## src/rtl/alu_pkg.sv

```systemverilog
// Shared types for the execute-stage ALU issue path: ALU control codes,
// funct3 encodings and the decoded issue payload.
package alu_pkg;

    localparam int unsigned XLEN   = 32;
    localparam int unsigned CODE_W = 4;

    typedef enum logic [CODE_W-1:0] {
        ALU_EQU = 4'b0000,
        ALU_LT  = 4'b0001,
        ALU_LTU = 4'b0010,
        ALU_GT  = 4'b0011,
        ALU_GTU = 4'b0100,
        ALU_ADD = 4'b0101,
        ALU_SUB = 4'b0111,
        ALU_SLL = 4'b1000,
        ALU_SRL = 4'b1001,
        ALU_SRA = 4'b1010,
        ALU_OR  = 4'b1011,
        ALU_XOR = 4'b1100,
        ALU_AND = 4'b1101
    } alu_code_e;

    localparam logic [2:0] F3_ADD  = 3'b000;
    localparam logic [2:0] F3_SLL  = 3'b001;
    localparam logic [2:0] F3_SLT  = 3'b010;
    localparam logic [2:0] F3_SLTU = 3'b011;
    localparam logic [2:0] F3_XOR  = 3'b100;
    localparam logic [2:0] F3_SR   = 3'b101;
    localparam logic [2:0] F3_OR   = 3'b110;
    localparam logic [2:0] F3_AND  = 3'b111;

    localparam logic [2:0] F3_BEQ  = 3'b000;
    localparam logic [2:0] F3_BNE  = 3'b001;
    localparam logic [2:0] F3_BLT  = 3'b100;
    localparam logic [2:0] F3_BGE  = 3'b101;
    localparam logic [2:0] F3_BLTU = 3'b110;
    localparam logic [2:0] F3_BGEU = 3'b111;

    typedef struct packed {
        alu_code_e       code;
        logic [XLEN-1:0] a;
        logic [XLEN-1:0] b;
        logic            sel_cmp;
        logic            inv_taken;
        logic            flags_en;
        logic            illegal;
        logic            is_branch;
    } alu_issue_t;

    localparam alu_issue_t ISSUE_RST = '{
        code:      ALU_ADD,
        a:         '0,
        b:         '0,
        sel_cmp:   1'b0,
        inv_taken: 1'b0,
        flags_en:  1'b0,
        illegal:   1'b0,
        is_branch: 1'b0
    };

endpackage

```

## src/rtl/alu_op_decode.sv

```systemverilog
// Combinational decode of OP / OP-IMM / BRANCH fields into an ALU issue payload.
module alu_op_decode
    import alu_pkg::*;
(
    input  logic            is_branch,
    input  logic            is_imm,
    input  logic [2:0]      funct3,
    input  logic            funct7_b5,
    input  logic [XLEN-1:0] rs1,
    input  logic [XLEN-1:0] rs2,
    input  logic [XLEN-1:0] imm,
    output alu_issue_t      issue_c
);

    logic reg_f7_bad_c;

    assign reg_f7_bad_c = !is_imm && funct7_b5;

    always_comb begin
        issue_c           = ISSUE_RST;
        issue_c.a         = rs1;
        issue_c.b         = (is_imm && !is_branch) ? imm : rs2;
        issue_c.is_branch = is_branch;

        if (is_branch) begin
            unique case (funct3)
                F3_BEQ:  issue_c.code = ALU_EQU;
                F3_BNE:  begin issue_c.code = ALU_EQU; issue_c.inv_taken = 1'b1; end
                F3_BLT:  issue_c.code = ALU_LT;
                F3_BGE:  begin issue_c.code = ALU_LT;  issue_c.inv_taken = 1'b1; end
                F3_BLTU: issue_c.code = ALU_LTU;
                F3_BGEU: begin issue_c.code = ALU_LTU; issue_c.inv_taken = 1'b1; end
                default: issue_c.illegal = 1'b1;
            endcase
        end else begin
            unique case (funct3)
                F3_ADD: begin
                    issue_c.code     = reg_f7_bad_c ? ALU_SUB : ALU_ADD;
                    issue_c.flags_en = 1'b1;
                end
                F3_SLL: begin
                    issue_c.code    = ALU_SLL;
                    issue_c.illegal = funct7_b5;
                end
                F3_SLT: begin
                    issue_c.code    = ALU_LT;
                    issue_c.sel_cmp = 1'b1;
                    issue_c.illegal = reg_f7_bad_c;
                end
                F3_SLTU: begin
                    issue_c.code    = ALU_LTU;
                    issue_c.sel_cmp = 1'b1;
                    issue_c.illegal = reg_f7_bad_c;
                end
                F3_XOR: begin
                    issue_c.code    = ALU_XOR;
                    issue_c.illegal = reg_f7_bad_c;
                end
                F3_SR:   issue_c.code = funct7_b5 ? ALU_SRA : ALU_SRL;
                F3_OR: begin
                    issue_c.code    = ALU_OR;
                    issue_c.illegal = reg_f7_bad_c;
                end
                default: begin
                    issue_c.code    = ALU_AND;
                    issue_c.illegal = reg_f7_bad_c;
                end
            endcase
        end

        // Unsupported encodings issue a harmless ADD and retire with a zeroed result.
        if (issue_c.illegal) begin
            issue_c.code      = ALU_ADD;
            issue_c.sel_cmp   = 1'b0;
            issue_c.inv_taken = 1'b0;
            issue_c.flags_en  = 1'b0;
        end
    end

endmodule

```

## src/rtl/alu_issue_ctrl.sv

```systemverilog
// Execute-stage issue/retire controller: decodes commands into an issue register
// that drives the ALU, then captures ALU results into a handshaked output register.
module alu_issue_ctrl
    import alu_pkg::*;
#(
    parameter int unsigned BITS_SIZE  = XLEN,
    parameter int unsigned CNTRL_SIZE = CODE_W
) (
    input  logic                  clk,
    input  logic                  rst,
    input  logic                  in_valid,
    output logic                  in_ready,
    input  logic                  in_is_branch,
    input  logic                  in_is_imm,
    input  logic [2:0]            in_funct3,
    input  logic                  in_funct7_b5,
    input  logic [BITS_SIZE-1:0]  in_rs1,
    input  logic [BITS_SIZE-1:0]  in_rs2,
    input  logic [BITS_SIZE-1:0]  in_imm,
    output logic [BITS_SIZE-1:0]  alu_a,
    output logic [BITS_SIZE-1:0]  alu_b,
    output logic [CNTRL_SIZE-1:0] alu_cntrl,
    output logic                  alu_cin,
    input  logic [BITS_SIZE-1:0]  alu_out,
    input  logic                  alu_zero,
    input  logic                  alu_ovf,
    input  logic                  alu_neg,
    input  logic                  alu_carry,
    output logic                  out_valid,
    input  logic                  out_ready,
    output logic [BITS_SIZE-1:0]  out_result,
    output logic [2:0]            out_flags,
    output logic                  out_is_branch,
    output logic                  out_taken,
    output logic                  out_illegal
);

    alu_issue_t dec_c;
    alu_issue_t s1;
    logic       s1_valid;
    logic       advance_c;

    alu_op_decode u_decode (
        .is_branch (in_is_branch),
        .is_imm    (in_is_imm),
        .funct3    (in_funct3),
        .funct7_b5 (in_funct7_b5),
        .rs1       (in_rs1),
        .rs2       (in_rs2),
        .imm       (in_imm),
        .issue_c   (dec_c)
    );

    // No skid buffer: backpressure passes straight through to the command side.
    assign advance_c = !out_valid || out_ready;
    assign in_ready  = !s1_valid || advance_c;

    assign alu_a     = s1.a;
    assign alu_b     = s1.b;
    assign alu_cntrl = s1.code;
    assign alu_cin   = 1'b0;

    // Stage 1: issue register feeding the ALU.
    always_ff @(posedge clk) begin
        if (rst) begin
            s1_valid <= 1'b0;
            s1       <= ISSUE_RST;
        end else if (in_ready) begin
            s1_valid <= in_valid;
            if (in_valid) begin
                s1 <= dec_c;
            end
        end
    end

    // Stage 2: output register; branches and illegal ops retire a zero result.
    always_ff @(posedge clk) begin
        if (rst) begin
            out_valid     <= 1'b0;
            out_result    <= '0;
            out_flags     <= 3'b0;
            out_is_branch <= 1'b0;
            out_taken     <= 1'b0;
            out_illegal   <= 1'b0;
        end else if (advance_c) begin
            out_valid <= s1_valid;
            if (s1_valid) begin
                if (s1.illegal || s1.is_branch) begin
                    out_result <= '0;
                end else if (s1.sel_cmp) begin
                    out_result <= BITS_SIZE'(alu_zero);
                end else begin
                    out_result <= alu_out;
                end
                out_flags     <= s1.flags_en ? {alu_carry, alu_ovf, alu_neg} : 3'b0;
                out_is_branch <= s1.is_branch;
                out_taken     <= s1.is_branch && !s1.illegal && (alu_zero ^ s1.inv_taken);
                out_illegal   <= s1.illegal;
            end
        end
    end

endmodule

```

## config.mk

```make
export PLATFORM = ihp-sg13g2
export DESIGN_NAME = alu_issue_ctrl
export DESIGN_NICKNAME = d
export VERILOG_FILES = /design/src/rtl/alu_pkg.sv /design/src/rtl/alu_op_decode.sv /design/src/rtl/alu_issue_ctrl.sv
export SDC_FILE = /design/constraint.sdc
export NUM_CORES = 1
export LEC_CHECK = 0
export ABC_AREA = 1
export BUFFER_PORTS_ARGS = -buffer_cell sg13g2_buf_4
export CELL_PAD_IN_SITES_DETAIL_PLACEMENT = 2
export CELL_PAD_IN_SITES_GLOBAL_PLACEMENT = 2
export CORE_AREA = 22 22 197 200
export DETAILED_ROUTE_END_ITERATION = 12
export DIE_AREA = 0 0 219 222
export HOLD_SLACK_MARGIN = 0.15
export MAX_ROUTING_LAYER = Metal4
export PLACE_DENSITY_LB_ADDON = 0.1
export SLEW_MARGIN = 20
export SYNTH_ARGS = -nofsm -noshare
export SYNTH_HDL_FRONTEND = slang
export SYNTH_SLANG_ARGS = --single-unit
```

## constraint.sdc

```tcl
create_clock -name clk -period 2.2 [get_ports clk]
set_clock_uncertainty 0.05 [all_clocks]
set_input_delay 0.11 -clock clk [delete_from_list [all_inputs] [get_ports clk]]
set_output_delay 0.11 -clock clk [all_outputs]
set_load 0.02 [all_outputs]
```

## ihp-sg13g2_excerpts/config.mk

```make
# Excerpt of ihp-sg13g2/config.mk
# A value set with ?= is a default, which the design's own settings replace.
export DONT_USE_CELLS += \
sg13g2_lgcp_1 \
sg13g2_sighold \
sg13g2_slgcp_1 \
sg13g2_dfrbp_2
export IO_PLACER_V ?= Metal2
export IO_PLACER_H ?= Metal3
export CORE_MARGIN ?= 17.5
export PLACE_DENSITY ?= 0.65
export MIN_ROUTING_LAYER    ?= Metal2
export MAX_ROUTING_LAYER    ?= Metal5
```

## ihp-sg13g2_excerpts/tech.lef

```lef
# Excerpt of ihp-sg13g2/lef/sg13g2_tech.lef
LAYER Metal1
  TYPE ROUTING ;
  DIRECTION HORIZONTAL ;
  PITCH 0.42 ;
  WIDTH 0.16 ;
END Metal1
LAYER Metal2
  TYPE ROUTING ;
  DIRECTION VERTICAL ;
  PITCH 0.48 ;
  WIDTH 0.20 ;
END Metal2
LAYER Metal3
  TYPE ROUTING ;
  DIRECTION HORIZONTAL ;
  PITCH 0.42 ;
  WIDTH 0.20 ;
END Metal3
LAYER Metal4
  TYPE ROUTING ;
  DIRECTION VERTICAL ;
  PITCH 0.48 ;
  WIDTH 0.20 ;
END Metal4
LAYER Metal5
  TYPE ROUTING ;
  DIRECTION HORIZONTAL ;
  PITCH 0.42 ;
  WIDTH 0.20 ;
END Metal5
# Excerpt of ihp-sg13g2/lef/sg13g2_stdcell.lef
SITE CoreSite
  CLASS CORE ;
  SIZE 0.48 BY 3.78 ;
END CoreSite
```

## ihp-sg13g2_excerpts/setRC.tcl

```tcl
# Excerpt of ihp-sg13g2/setRC.tcl
# kohm/um and pF/um, for estimates until the routed wires are extracted.
set_layer_rc -layer Metal2 -resistance 2.53519E-03 -capacitance 1.69121E-04
set_layer_rc -layer Metal3 -resistance 1.54329E-03 -capacitance 1.82832E-04
set_layer_rc -layer Metal4 -resistance 6.31424E-04 -capacitance 1.66454E-04
set_layer_rc -layer Metal5 -resistance 6.84051E-04 -capacitance 8.57431E-05
set_wire_rc -signal -resistance 2.07259E-03 -capacitance 1.73072E-04
set_wire_rc -clock -resistance 2.48603E-03 -capacitance 1.44812E-04
```

## ihp-sg13g2_excerpts/cells.lib

```liberty
/* An excerpt, not the whole library; the values are those that the flow read. Cells: for some kinds
   of gate, the type with the most total area after synthesis of run 1. It also covers part of the
   worst setup path after layout of run 1. Delay tables are given for some arcs of that path, cut to
   the rows and columns near its slews and loads. Further tables are examples, with their first few
   index points only. Everything else is left out. */
/* ihp-sg13g2/lib/sg13g2_stdcell_typ_1p20V_25C.lib */
library (sg13g2_stdcell_typ_1p20V_25C) {
  delay_model : table_lookup;
  capacitive_load_unit (1,pf);
  leakage_power_unit : "1pW";
  time_unit : "1ns";
  voltage_unit : "1V";
  nom_temperature : 25;
  nom_voltage : 1.2;
  operating_conditions (sg13g2_stdcell_typ_1p20V_25C) {
    process : 1;
    temperature : 25;
    voltage : 1.2;
  }
  power_lut_template (POWER_7x7ds1) {
    variable_1 : input_transition_time;
    variable_2 : total_output_net_capacitance;
  }
  lu_table_template (TIMING_DELAY_7x7ds1) {
    variable_1 : input_net_transition;
    variable_2 : total_output_net_capacitance;
  }
  power_lut_template (passive_POWER_7x1ds1) {
    variable_1 : input_transition_time;
  }
  cell (sg13g2_a21oi_1) {
    area : 9.072;
    cell_leakage_power : 114.477;
    pin (Y) {
      direction : "output";
      function : "!((A1*A2)+B1)";
      max_capacitance : 0.3;
      timing () {
        related_pin : "A2";
        timing_sense : negative_unate;
        timing_type : combinational;
        cell_rise (TIMING_DELAY_7x7ds1) {
          index_1 ("0.0186, 0.0966");
          index_2 ("0.001, 0.0234");
          values ( \
            "0.0549455, 0.186451", \
            "0.0831245, 0.219637" \
          );
        }
      }
      internal_power () {
        related_pin : "B1";
        rise_power (POWER_7x7ds1) {
          index_1 ("0.0186, 0.0966, 0.174");
          index_2 ("0.001, 0.0234, 0.039");
          values ( \
            "0.00220478, 0.00264468, 0.0026041", \
            "0.00214634, 0.00240001, 0.00244723", \
            "0.00229774, 0.00232475, 0.00238325" \
          );
        }
      }
    }
    pin (A1) {
      direction : "input";
      capacitance : 0.00301392;
    }
    pin (A2) {
      direction : "input";
      capacitance : 0.00304949;
    }
    pin (B1) {
      direction : "input";
      capacitance : 0.00287829;
    }
  }
  cell (sg13g2_buf_1) {
    area : 7.2576;
    cell_leakage_power : 110.317;
    pin (X) {
      direction : "output";
      function : "A";
      max_capacitance : 0.3;
    }
    pin (A) {
      direction : "input";
      capacitance : 0.00226339;
    }
  }
  cell (sg13g2_buf_4) {
    area : 14.5152;
    pin (X) {
      direction : "output";
      function : "A";
      max_capacitance : 1.2;
      timing () {
        related_pin : "A";
        timing_sense : positive_unate;
        timing_type : combinational;
        cell_fall (TIMING_DELAY_7x7ds1) {
          index_1 ("0.0186, 0.0966, 0.174");
          index_2 ("0.001, 0.0936");
          values ( \
            "0.0624446, 0.126646", \
            "0.0998451, 0.165055", \
            "0.124525, 0.191821" \
          );
        }
      }
    }
    pin (A) {
      direction : "input";
      capacitance : 0.00370215;
    }
  }
  cell (sg13g2_dfrbpq_1) {
    area : 48.9888;
    cell_leakage_power : 510.516;
    pin (Q) {
      direction : "output";
      function : "IQ";
      max_capacitance : 0.3;
    }
    pin (CLK) {
      direction : "input";
      capacitance : 0.00276968;
      internal_power () {
        rise_power (passive_POWER_7x1ds1) {
          index_1 ("0.0186, 0.0966, 0.174");
          values ( \
            "0.0110468, 0.0106605, 0.0106869" \
          );
        }
      }
    }
    pin (D) {
      direction : "input";
      capacitance : 0.00141962;
    }
    pin (RESET_B) {
      direction : "input";
      capacitance : 0.00508666;
    }
    ff (IQ,IQN) {
      clear : "RESET_B'";
      clocked_on : "CLK";
      next_state : "D";
    }
  }
  cell (sg13g2_dlygate4sd3_1) {
    area : 16.3296;
    pin (X) {
      direction : "output";
      function : "A";
      max_capacitance : 0.3;
      timing () {
        related_pin : "A";
        timing_sense : positive_unate;
        timing_type : combinational;
        cell_rise (TIMING_DELAY_7x7ds1) {
          index_1 ("0.0186, 0.0966");
          index_2 ("0.001, 0.0234");
          values ( \
            "0.345051, 0.422955", \
            "0.385669, 0.463611" \
          );
        }
      }
    }
    pin (A) {
      direction : "input";
      capacitance : 0.00150175;
    }
  }
  cell (sg13g2_inv_2) {
    area : 7.2576;
    pin (Y) {
      direction : "output";
      function : "!(A)";
      max_capacitance : 0.6;
      timing () {
        related_pin : "A";
        timing_sense : negative_unate;
        timing_type : combinational;
        cell_rise (TIMING_DELAY_7x7ds1) {
          index_1 ("0.0186, 0.0966");
          index_2 ("0.001, 0.0468, 0.078");
          values ( \
            "0.0178818, 0.0843021, 0.127549", \
            "0.0336635, 0.126716, 0.171697" \
          );
        }
      }
    }
    pin (A) {
      direction : "input";
      capacitance : 0.00567488;
    }
  }
  cell (sg13g2_nand2_1) {
    area : 7.2576;
    pin (Y) {
      direction : "output";
      function : "!(A*B)";
      max_capacitance : 0.3;
      timing () {
        related_pin : "A";
        timing_sense : negative_unate;
        timing_type : combinational;
        cell_fall (TIMING_DELAY_7x7ds1) {
          index_1 ("0.0186, 0.0966");
          index_2 ("0.0234, 0.039, 0.0648");
          values ( \
            "0.124142, 0.187883, 0.29313", \
            "0.165599, 0.230177, 0.335584" \
          );
        }
      }
    }
    pin (A) {
      direction : "input";
      capacitance : 0.00288593;
    }
    pin (B) {
      direction : "input";
      capacitance : 0.00297812;
    }
  }
  cell (sg13g2_nor2b_1) {
    area : 9.072;
    pin (Y) {
      direction : "output";
      function : "!(A+!B_N)";
      max_capacitance : 0.3;
      timing () {
        related_pin : "A";
        timing_sense : negative_unate;
        timing_type : combinational;
        cell_rise (TIMING_DELAY_7x7ds1) {
          index_1 ("0.0186, 0.0966, 0.174");
          index_2 ("0.001, 0.0234, 0.039");
          values ( \
            "0.035322, 0.168088, 0.258256", \
            "0.0582541, 0.20336, 0.293643", \
            "0.0706163, 0.236802, 0.328509" \
          );
        }
      }
    }
    pin (A) {
      direction : "input";
      capacitance : 0.00292348;
    }
    pin (B_N) {
      direction : "input";
      capacitance : 0.00226593;
    }
  }
  cell (sg13g2_o21ai_1) {
    area : 9.072;
    cell_leakage_power : 126.64;
    pin (Y) {
      direction : "output";
      function : "!((A1+A2)*B1)";
      max_capacitance : 0.3;
    }
    pin (A1) {
      direction : "input";
      capacitance : 0.00337155;
    }
    pin (A2) {
      direction : "input";
      capacitance : 0.0033406;
    }
    pin (B1) {
      direction : "input";
      capacitance : 0.00320963;
    }
  }
}
```

=== Use of the excerpt's cells after synthesis of run 1 ===
{| class="wikitable"
|+ Instances and area
! cell !! number !! total area (um^2)
|-
| dfrbpq_1 || 113 || 5535.7
|-
| a21oi_1 || 116 || 1052.4
|-
| o21ai_1 || 70 || 635.0
|-
| buf_1 || 86 || 624.2
|-
| nor2b_1 || 35 || 317.5
|-
| buf_4 || 11 || 159.7
|-
| nand2_1 || 20 || 145.2
|-
| inv_2 || 4 || 29.0
|-
| other types (17) || 161 || 1443.1
|-
| all cells || 616 || 9941.7
|}

=== Worst setup path after layout of run 1, arc by arc ===
Extracted parasitics: loads include the wires, and delays are computed at the effective capacitance, not at the whole load.

* Path type: input to register
* Input arrival: 0.1100 ns

{| class="wikitable"
|+ Arc by arc
! cell !! timing arc !! edges !! input wire delay (ns) !! input transition (ns) !! fanout !! output load (pF) !! cell delay (ns) !! arrival at the output (ns)
|-
| dlygate4sd3_1 || A -> X || fall -> fall || 0.0001 || 0.0001 || 1 || 0.0070 || 0.3696 || 0.4796
|-
| buf_4 || A -> X || fall -> fall || 0.0001 || 0.0479 || 4 || 0.0282 || 0.0952 || 0.5750
|-
| inv_2 || A -> Y || fall -> rise || 0.0004 || 0.0358 || 7 || 0.0320 || 0.0701 || 0.6454
|-
| nand2_1 || A -> Y || rise -> fall || 0.0002 || 0.0729 || 7 || 0.0392 || 0.2173 || 0.8630
|-
| buf_1 || A -> X || fall -> fall || 0.0013 || 0.2276 || 7 || 0.0365 || 0.2034 || 1.0677
|-
| nor2b_1 || A -> Y || fall -> rise || 0.0004 || 0.1198 || 1 || 0.0088 || 0.1149 || 1.1830
|-
| a21oi_1 || B1 -> Y || rise -> fall || 0.0001 || 0.1024 || 1 || 0.0045 || 0.0570 || 1.2401
|-
| dlygate4sd3_1 || A -> X || fall -> fall || 0.0000 || 0.0622 || 1 || 0.0041 || 0.3939 || 1.6341
|-
| a21oi_1 || A2 -> Y || fall -> rise || 0.0000 || 0.0400 || 1 || 0.0028 || 0.0734 || 1.7075
|-
| dlygate4sd3_1 || A -> X || rise -> rise || 0.0000 || 0.0563 || 1 || 0.0024 || 0.3694 || 2.0769
|}

* Arrival: 2.0769 ns
* Data required time: 2.3983 ns
* Path slack: 0.3214 ns

==> results of run 1 <==
## area by class of cell
cell class                      count  area [sq um]  share of cell area [%]
Multi-Input combinational cell    342          3080                    17.4
Clock inverter                     15          81.6                   0.460
Sequential cell                   113          5540                    31.2
Tie cell                          114           827                    4.67
Clock buffer                       49          1500                    8.48
Timing Repair Buffer              454          6410                    36.2
Inverter                           47           287                    1.62
## sequential cells by signal, indices dropped and copies added (netlist names)
register,flops
alu_a,32
alu_b,32
out_illegal,1
out_result,32
alu_cntrl,4
out_flags,3
s1,5
out_is_branch,1
s1_valid,1
out_taken,1
out_valid,1
## layout by cell type, fill, tap and decap left out
master / instances
a21o_1: 1
a21oi_1: 116
a22oi_1: 32
buf_1: 60
buf_16: 16
buf_2: 1
buf_4: 249
buf_8: 33
dfrbpq_1: 113
dlygate4sd3_1: 144
inv_1: 55
inv_2: 4
inv_4: 2
inv_8: 1
mux2_1: 1
nand2_1: 20
nand2_2: 4
nand3_1: 11
nor2_1: 44
nor2_2: 2
nor2b_1: 35
nor3_1: 3
nor3_2: 2
nor4_1: 1
o21ai_1: 70
tiehi: 113
tielo: 1
## final timing paths
check                             startpoint           end  depth (start not counted)
worst max-delay path            in_is_branch      alu_b[4]                         10
worst min-delay path            in_funct7_b5  alu_cntrl[1]                          9
worst max register to register     out_valid  alu_cntrl[0]                          8
worst min register to register   out_illegal   out_illegal                          2
## tightest hold or removal path, cell delays in order
cell	delay (ns)
buf_4	0.06
inv_1	0.04
nor2_1	0.04
nand2_1	0.04
nand2_1	0.05
a21oi_1	0.07
nor2_1	0.04
nor2b_1	0.05
nor2b_1	0.03
## logic make-up after synthesis
kind of cell / after synthesis / synth area share, %
mux: 1 / 0.183
other cells: 2 / 0.146
flops: 113 / 55.7
simple gates: 122 / 10.2
buf+inv: 159 / 13.2
compound gates: 219 / 20.6
## layer usage
layer	up-vias	GRT usage (%)	wire (um)
Metal2	2821	27.9	21800
Metal3	46	14.5	14700
Metal4	0	0.204	334
Metal1	3006	-	-
Metal5	-	-	0
## repair_timing
action	4_1_cts	5_1_grt
gates resized for setup	0	0
hold endpoints to repair	113	0
hold buffers	144	0
## through the flow
step | hold slack [ns] | area [sq um] | utilization (%) | std cells
after global placement | 0.228 | 13800 | 45.4 | 926
after floorplan | 0.183 | 10800 | - | 728
after CTS | 0.153 | 17700 | 58.4 | 1134
after global routing | 0.196 | 17700 | 58.4 | 1134
final | 0.156 | 17700 | 58.4 | 1134
after detailed placement | 0.231 | 13800 | 45.4 | 926
## power breakdown
part | switching, mW | internal, mW
Sequential | 0.0529 | 2.93
Combinational | 0.386 | 0.467
Clock | 0.897 | 2.17
Total | 1.34 | 5.57
==> flow_metrics.py, run 1 <==
metrics = {
    "layout": {
        "drive_gt1_share_pct": 27.7,
        "n_fill_cell": 1737,
        "syn_to_final_growth_pct": 78.3,
        "nets": 1263,
        "n_antenna_cell": 0,
    },
    "synthesis": {
        "avgSynthCellArea_sq_um": 16.1,
        "yosysUniqueCellTypes": 25,
        "synth_top_cell_area_share_pct": 55.7,
        "yosys-top-cells-area": "dfrbpq_1, a21oi_1, o21ai_1",
        "netlist_instances": 616,
        "ys_seq_elements": 113,
        "yosysTopAreaCell": "dfrbpq_1",
        "ys_warn_count": 1,
        "synth.most_common_cell": "a21oi_1",
        "syn_area_sq_um": 9940,
        "synth-seq-area-share_pct": 55.7,
        "yosys-top-cells-count": "a21oi_1, dfrbpq_1, buf_1",
        "synth-main-ff-cell": "dfrbpq_1",
    },
    "worst_setup_path": {
        "rrSetupSlack_ns": 0.48,
        "cp_max_fo": 7,
        "worstSetupStartpointType": "primary input",
        "path_buf_inv": 6,
        "cp_slowest_cell": "dlygate4sd3_1",
        "path_class": "primary input to flop",
        "endpoint_kind": "flop",
        "path_cells": "dlygate4sd3_1 -> buf_4 -> inv_2 -> nand2_1 -> buf_1 -> nor2b_1 -> a21oi_1 -> dlygate4sd3_1 -> a21oi_1 -> dlygate4sd3_1",
        "cp.arrival_ns": 2.08,
        "crit_top_cell": "dlygate4sd3_1",
        "crit_family": "buffers and inverters",
        "max_stage_delay_ns": 0.39,
        "worstPathRequired_ns": 2.40,
    },
    "status": {
        "outcome": "complete, but fails checks",
        "violations": "fanout limit",
    },
    "power_and_ir_drop": {
        "irDropWorstVdd_mv": 11.7,
        "total_power_mw": 6.90,
        "p_leak_nw": 963,
        "p_per_area_nw_per_um2": 389,
    },
    "job": {
        "cap_violations": 0,
    },
    "die": {
        "die-area_sq_um": 48600,
        "initial_core_util_pct": 32.7,
        "taps": 0,
        "rows": 46,
        "ios": 251,
        "die_w_um": 219,
        "design.core.area_sq_um": 30400,
        "die_h_um": 222,
    },
    "placement": {
        "preCtsSetupSlack_ns": 0.710,
        "dp_hpwl_um": 24500,
        "gp_congestion": 0.750,
        "numPortBuffers": 249,
    },
    "cts": {
        "clock-root-buffer": "buf_8",
        "cts_buffers": 49,
        "clk_path_buf_depth": 3,
        "clkLatencyLatePin_ns": 0.37,
        "cts_max_level": 5,
        "cts_setup_buffers": 0,
        "clock-sinks": 113,
        "cts_tree": "done",
        "clk_pin_slew_ns": 0.03,
    },
    "route": {
        "ant_nets": 0,
        "wl_per_cell_um": 32.6,
        "viasPerCell": 5.18,
        "vias": 5873,
        "drt_iter0_markers": 233,
        "drt_first_pass_iters": 4,
        "drc": 0,
        "finalWirelength_um": 36900,
    },
    "timing": {
        "period_needed_ns": 1.88,
        "max_freq_mhz": 532,
        "finalCritPeriodShare_pct": 85.4,
        "hold_viol": 0,
        "grt_setup_unrepaired": "no",
        "fin_ws_ns": 0.321,
        "finalSetupViolCount": 0,
        "drv_slew": 0,
        "drv_fanout": 1,
        "finalSetupTns_ns": 0,
        "tightest_slew_ns": 0.279,
        "relSlewSlack_pct": 88.9,
    },
    "global_routing": {
        "overflow": 0,
        "grt_start_max_net_pins": 17,
        "grt_pass1_wl_um": 54900,
        "first_global_vias": 6721,
        "grt_usage_pct": 14.2,
        "antenna_found_initial": 0,
    },
    "min_path": {
        "min_path_type": "primary input to flop",
    },
}
No activity file was read; power rests on OpenSTA's default activity.
==> run 2, diff against run 1 <==
- CORE_AREA: 22 22 197 200 -> 22 22 215 218
- DIE_AREA: 0 0 219 222 -> 0 0 237 240
- clock period: 2.2 -> 1.65 ns (I/O delays scaled with it)
==> flow_metrics.py, run 2 (synthesis gave the netlist of run 1 again) <==
metrics = {
    "timing": {
        "max_freq_mhz": 661,
        "drv_slew": 0,
        "grt_setup_unrepaired": "no",
        "hold_viol": 0,
        "finalSetupTns_ns": 0,
        "relSlewSlack_pct": 91.5,
        "finalCritPeriodShare_pct": 91.7,
        "drv_fanout": 1,
        "tightest_slew_ns": 0.213,
        "finalSetupViolCount": 0,
        "period_needed_ns": 1.51,
    },
    "die": {
        "initial_core_util_pct": 26.8,
        "design.core.area_sq_um": 37100,
        "ios": 251,
        "rows": 51,
        "die-area_sq_um": 56900,
        "taps": 0,
        "die_h_um": 240,
        "die_w_um": 237,
    },
    "global_routing": {
        "antenna_found_initial": 0,
        "grt_start_max_net_pins": 17,
        "overflow": 0,
        "grt_usage_pct": 10.7,
        "first_global_vias": 6644,
        "grt_pass1_wl_um": 50100,
    },
    "power_and_ir_drop": {
        "p_per_area_nw_per_um2": 509,
        "p_int_mw": 7.43,
        "p_leak_nw": 1360,
        "switching_power_mw": 1.68,
        "irDropWorstVdd_mv": 14.3,
        "p_seq_share_pct": 43.5,
        "clockPowerShare_pct": 44.2,
        "total_power_mw": 9.12,
        "power.share.combinational_pct": 12.2,
        "swShare_pct": 18.4,
    },
    "layout": {
        "final_cell_mix": "buf_4, dlygate4sd3_1, a21oi_1",
        "multiInputGateArea_sq_um": 3090,
        "syn_to_final_growth_pct": 80.2,
        "drive_gt1_share_pct": 28.4,
        "final_common_cell": "buf_4",
        "n_fill_cell": 2330,
        "nets": 1277,
        "n_antenna_cell": 0,
        "regArea_sq_um": 5540,
        "final_cells": 1148,
    },
    "route": {
        "wl_per_cell_um": 28.6,
        "viasPerCell": 4.85,
        "drt_iter0_markers": 208,
        "finalWirelength_um": 32800,
        "vias": 5569,
        "drc": 0,
        "ant_nets": 0,
        "drt_first_pass_iters": 4,
    },
    "cts": {
        "clock-sinks": 113,
        "cts_max_level": 5,
        "cts_buffers": 49,
        "clock-root-buffer": "buf_8",
        "clk_pin_slew_ns": 0.02,
        "cts_tree": "done",
        "clk_path_buf_depth": 3,
        "clkLatencyLatePin_ns": 0.36,
    },
    "worst_setup_path": {
        "cp_max_fo": 6,
        "rrSetupSlack_ns": 0.23,
        "worstSetupStartpointType": "primary input",
        "cp.arrival_ns": 1.70,
        "worstPathRequired_ns": 1.84,
        "endpoint_kind": "flop",
        "reg2reg_to": "out_flags[2]",
        "reg2reg_from": "out_valid",
        "path_class": "primary input to flop",
        "worstRegToRegCells": 7,
    },
    "status": {
        "violations": "fanout limit",
        "outcome": "complete, but fails checks",
    },
    "min_path": {
        "whs_endpoint": "out_result[7]",
        "min_path_type": "primary input to flop",
        "hold_depth": 3,
        "min-delay-start": "rst",
    },
    "placement": {
        "gp_congestion": 0.712,
        "dp_cells": 935,
        "numPortBuffers": 249,
        "dp_hpwl_um": 25100,
    },
    "job": {
        "cap_violations": 0,
    },
}
[run 2: cell count changes in the layout (fill, tap and decap cells not counted)]
| cell | change |
|---|---|
| buf_1 | -2 |
| dlygate4sd3_1 | +5 |
| buf_2 | +9 |
| nand2_1 | -1 |
| buf_4 | +1 |
| nand2_2 | +1 |
| buf_8 | +1 |
[run 2: worst max-delay path by stage]
| stage | startpoint | to | slack [ns] | cells past startpoint |
|---|---|---|---|---|
| 6_report | in_funct3[0] | alu_cntrl[3] | 0.14 | 8 |
| 5_1_grt | in_funct3[0] | alu_cntrl[3] | 0.05 | 8 |
| 4_1_cts | in_is_branch | alu_b[24] | 0.05 | 10 |
| 3_5_place_dp | out_valid | out_result[11] | 0.32 | 9 |
| 3_3_place_gp | out_valid | out_result[17] | 0.38 | 7 |
| 2_1_floorplan | out_valid | s1[4] | 0.53 | 7 |
[run 2: metrics by stage]
stage | setup slack, ns | cell area (sq um) | hold slack (ns) | util, %
4_1_cts | 0.0498 | 17900 | 0.218 | 48.3
2_1_floorplan | 0.529 | 10800 | 0.156 | -
6_report | 0.136 | 17900 | 0.225 | 48.3
5_1_grt | 0.0549 | 17900 | 0.224 | 48.3
3_3_place_gp | 0.381 | 13900 | 0.206 | 37.5
3_5_place_dp | 0.317 | 13900 | 0.211 | 37.5
[run 2: worst max-delay path, cell delays in order]
cell	delay, ns
dlygate4sd3_1	0.37
buf_4	0.11
buf_1	0.13
a21o_1	0.13
dlygate4sd3_1	0.36
nand3_1	0.07
dlygate4sd3_1	0.39
a21oi_1	0.06
[run 2: timing repair]
action | in CTS | in global routing
setup buffers | 0 | 0
hold buffers | 150 | 0
setup endpoints to repair | 0 | 14
hold endpoints to repair | 113 | 0
resized for setup | 0 | 1
[run 2: cell type report]
| cell class | count | area share [%] |
|---|---|---|
| timing repair buffer | 468 | 36.8 |
| sequential | 113 | 30.9 |
| multi-input combinational | 342 | 17.2 |
| clock buffer | 49 | 8.39 |
| tie | 114 | 4.62 |
| inverter | 47 | 1.60 |
| clock inverter | 15 | 0.456 |
[run 2: power by group through the flow]
| stage | Sequential [mW] | Clock, mW | Combinational (mW) |
|---|---|---|---|
| global placement | 3.99 | 0 | 0.840 |
| finish | 3.97 | 4.03 | 1.12 |
| CTS | 3.97 | 4.09 | 1.12 |
| floorplan | 3.99 | 0 | 0.410 |
| detailed placement | 4.00 | 0 | 0.862 |
| global route | 3.98 | 4.27 | 1.21 |
[run 2: per-layer routing]
| layer | global-route usage [%] | wire, um |
|---|---|---|
| Metal4 | 0 | 5 |
| Metal5 | - | 0 |
| Metal2 | 20.6 | 19200 |
| Metal3 | 11.4 | 13500 |
==> run 3, diff against run 2 <==
--- a/config.mk
+++ b/config.mk
@@ -7,3 +7,2 @@
 export LEC_CHECK = 0
-export ABC_AREA = 1
 export BUFFER_PORTS_ARGS = -buffer_cell sg13g2_buf_4
@@ -11,5 +10,5 @@
 export CELL_PAD_IN_SITES_GLOBAL_PLACEMENT = 2
-export CORE_AREA = 22 22 215 218
+export CORE_AREA = 22 22 225 228
 export DETAILED_ROUTE_END_ITERATION = 12
-export DIE_AREA = 0 0 237 240
+export DIE_AREA = 0 0 247 250
 export HOLD_SLACK_MARGIN = 0.15
@@ -20,2 +19,3 @@
 export SYNTH_HDL_FRONTEND = slang
+export SYNTH_HIERARCHICAL = 1
 export SYNTH_SLANG_ARGS = --single-unit
--- a/constraint.sdc
+++ b/constraint.sdc
@@ -4,2 +4,2 @@
 set_output_delay 0.0825 -clock clk [all_outputs]
-set_load 0.02 [all_outputs]
+set_load 0.05 [all_outputs]
==> flow_metrics.py, run 3 <==
metrics = {
    "layout": {
        "n_antenna_cell": 0,
        "final_common_cell": "buf_4",
        "n_fill_cell": 2561,
        "final_cell_mix": "buf_4, nor2b_1, dlygate4sd3_1",
        "fin_util_pct": 48.1,
        "syn_to_final_growth_pct": 62.8,
        "drive_gt1_share_pct": 25.6,
        "nets": 1359,
    },
    "cts": {
        "clk_path_buf_depth": 3,
        "clkLatencyLatePin_ns": 0.37,
        "cts_tree": "done",
        "cts_buffers": 49,
        "clock-root-buffer": "buf_8",
        "clock-sinks": 113,
        "cts_max_level": 5,
        "clk_pin_slew_ns": 0.02,
    },
    "timing": {
        "grt_setup_unrepaired": "yes",
        "period_needed_ns": 1.60,
        "tightest_slew_ns": 0.296,
        "finalSetupTns_ns": 0,
        "relSlewSlack_pct": 88.2,
        "drv_slew": 0,
        "fin_ws_ns": 0.0475,
        "max_freq_mhz": 624,
        "finalCritPeriodShare_pct": 97.1,
        "hold_viol": 0,
        "finalSetupViolCount": 0,
        "drv_fanout": 1,
    },
    "worst_setup_path": {
        "rrSetupSlack_ns": 0.13,
        "path_depth": 9,
        "crit_family": "buffers and inverters",
        "worstRegToRegCells": 6,
        "cp.arrival_ns": 1.80,
        "path_buf_inv": 5,
        "cp_max_fo": 7,
        "reg2reg_to": "alu_b[25]",
        "reg2reg_from": "out_valid",
        "endpoint_kind": "flop",
        "max_stage_delay_ns": 0.38,
        "path_class": "primary input to flop",
        "path_cells": "dlygate4sd3_1 -> buf_4 -> buf_2 -> nand2b_2 -> nor3_1 -> dlygate4sd3_1 -> nor2b_1 -> dlygate4sd3_1 -> mux2_1",
        "worstPathRequired_ns": 1.85,
        "crit_top_cell": "dlygate4sd3_1",
        "cp_slowest_cell": "dlygate4sd3_1",
        "worstSetupStartpointType": "primary input",
    },
    "placement": {
        "gp_congestion": 0.723,
        "preCtsSetupSlack_ns": 0.341,
        "numPortBuffers": 249,
        "dp_hpwl_um": 26100,
    },
    "synthesis": {
        "synth-main-ff-cell": "dfrbpq_1",
        "yosys-top-cells-area": "dfrbpq_1, mux2_1, nor2b_1",
        "netlist_instances": 720,
        "yosys-top-cells-count": "nor2b_1, buf_1, dfrbpq_1",
        "avgSynthCellArea_sq_um": 16.9,
        "synth-seq-area-share_pct": 45.4,
        "synth.most_common_cell": "nor2b_1",
        "synth_top_cell_area_share_pct": 45.4,
        "syn_area_sq_um": 12200,
        "yosysUniqueCellTypes": 32,
        "ys_seq_elements": 113,
        "ys_warn_count": 4,
        "yosysTopAreaCell": "dfrbpq_1",
    },
    "die": {
        "rows": 54,
        "die-area_sq_um": 61800,
        "die_h_um": 250,
        "design.core.area_sq_um": 41300,
        "die_w_um": 247,
        "ios": 251,
        "initial_core_util_pct": 29.5,
        "taps": 0,
    },
    "min_path": {
        "hold_depth": 5,
        "min-delay-start": "in_funct3[0]",
        "whs_endpoint": "s1[3]",
        "min_path_type": "primary input to flop",
    },
    "job": {
        "cap_violations": 0,
    },
    "status": {
        "outcome": "complete, but fails checks",
        "violations": "fanout limit",
    },
    "power_and_ir_drop": {
        "irDropWorstVdd_mv": 9.75,
        "p_leak_nw": 1510,
        "p_per_area_nw_per_um2": 474,
        "total_power_mw": 9.41,
    },
    "route": {
        "drt_iter0_markers": 215,
        "ant_nets": 0,
        "vias": 5973,
        "wl_per_cell_um": 28.3,
        "viasPerCell": 4.86,
        "drt_first_pass_iters": 4,
        "drc": 0,
        "finalWirelength_um": 34700,
    },
    "global_routing": {
        "grt_pass1_wl_um": 53200,
        "grt_usage_pct": 10.5,
        "overflow": 0,
        "grt_start_max_net_pins": 17,
        "first_global_vias": 7107,
        "antenna_found_initial": 0,
    },
}
run 3: cell count changes after synthesis, sizes merged, moves of 3 or more:
| cell | change |
|---|---|
| a21oi | -103 |
| a22oi | -30 |
| buf | +44 |
| inv | -11 |
| mux2 | +105 |
| nand2 | -21 |
| nand2b | +3 |
| nand3 | -8 |
| nand4 | +36 |
| nor2 | -42 |
| nor2b | +145 |
| o21ai | -26 |
| or2 | +4 |
run 3: what timing repair did:
| action | in CTS | in global routing |
|---|---|---|
| endpoints found under the setup margin | 0 | 21 |
| setup buffers | 0 | 3 |
| hold endpoints to repair | 112 | 0 |
| resized for setup | 0 | 3 |
| hold buffers | 165 | 0 |
run 3: cell type report:
cell class	count	area, sq um	area share [%]
tie	114	827	4.16
clock inverter	15	81.6	0.411
inverter	36	196	0.986
clock buffer	49	1500	7.57
timing repair buffer	490	6890	34.7
multi-input combinational	413	4830	24.3
sequential	113	5540	27.9
run 3: logic make-up (layout without fill, tap and decap cells):
group	after synthesis	after routing	synth area share, %
buffers and inverters	192	590	14.9
other	2	114	0.119
flip-flops	113	113	45.4
XOR/XNOR	1	1	0.119
multiplexers	106	106	15.8
AO/OA/AOI/OAI	63	63	4.89
AND/OR/NAND/NOR	243	243	18.8
run 3: per-stage QoR:
step	hold slack, ns	std cells	instance area [sq um]
5_1_grt	0.206	1230	19900
4_1_cts	0.170	1227	19800
2_1_floorplan	0.136	832	13000
3_5_place_dp	0.218	998	15500
6_report	0.205	1230	19900
3_3_place_gp	0.210	998	15500
run 3: power by group:
part | internal (mW) | total (mW) | switching (mW)
logic | 0.794 | 1.42 | 0.623
registers | 3.90 | 3.96 | 0.0602
clock network | 2.90 | 4.04 | 1.14
total | 7.58 | 9.41 | 1.82
run 3: worst max path at each step:
| stage | slack [ns] | end | from |
|---|---|---|---|
| 3_5_place_dp | 0.34 | alu_a[21] | s1_valid |
| 3_3_place_gp | 0.38 | alu_b[24] | in_is_imm |
| 5_1_grt | -0.03 | alu_b[25] | s1_valid |
| 2_1_floorplan | 0.16 | alu_a[0] | out_valid |
| 4_1_cts | 0.01 | alu_b[25] | in_is_imm |
| 6_report | 0.05 | s1[4] | in_funct3[2] |
run 3: worst min-delay path: cells and delay by family:
kind	cells	cell delay, ns
buf+inv	2	0.21
simple gates	2	0.18
mux	1	0.10
run 3: layer usage:
metal	global-route usage, %	up-vias	wire length, um
Metal1	-	3256	-
Metal2	19.2	2682	19500
Metal3	11.8	35	15100
Metal4	0.0428	0	215
Metal5	-	-	0
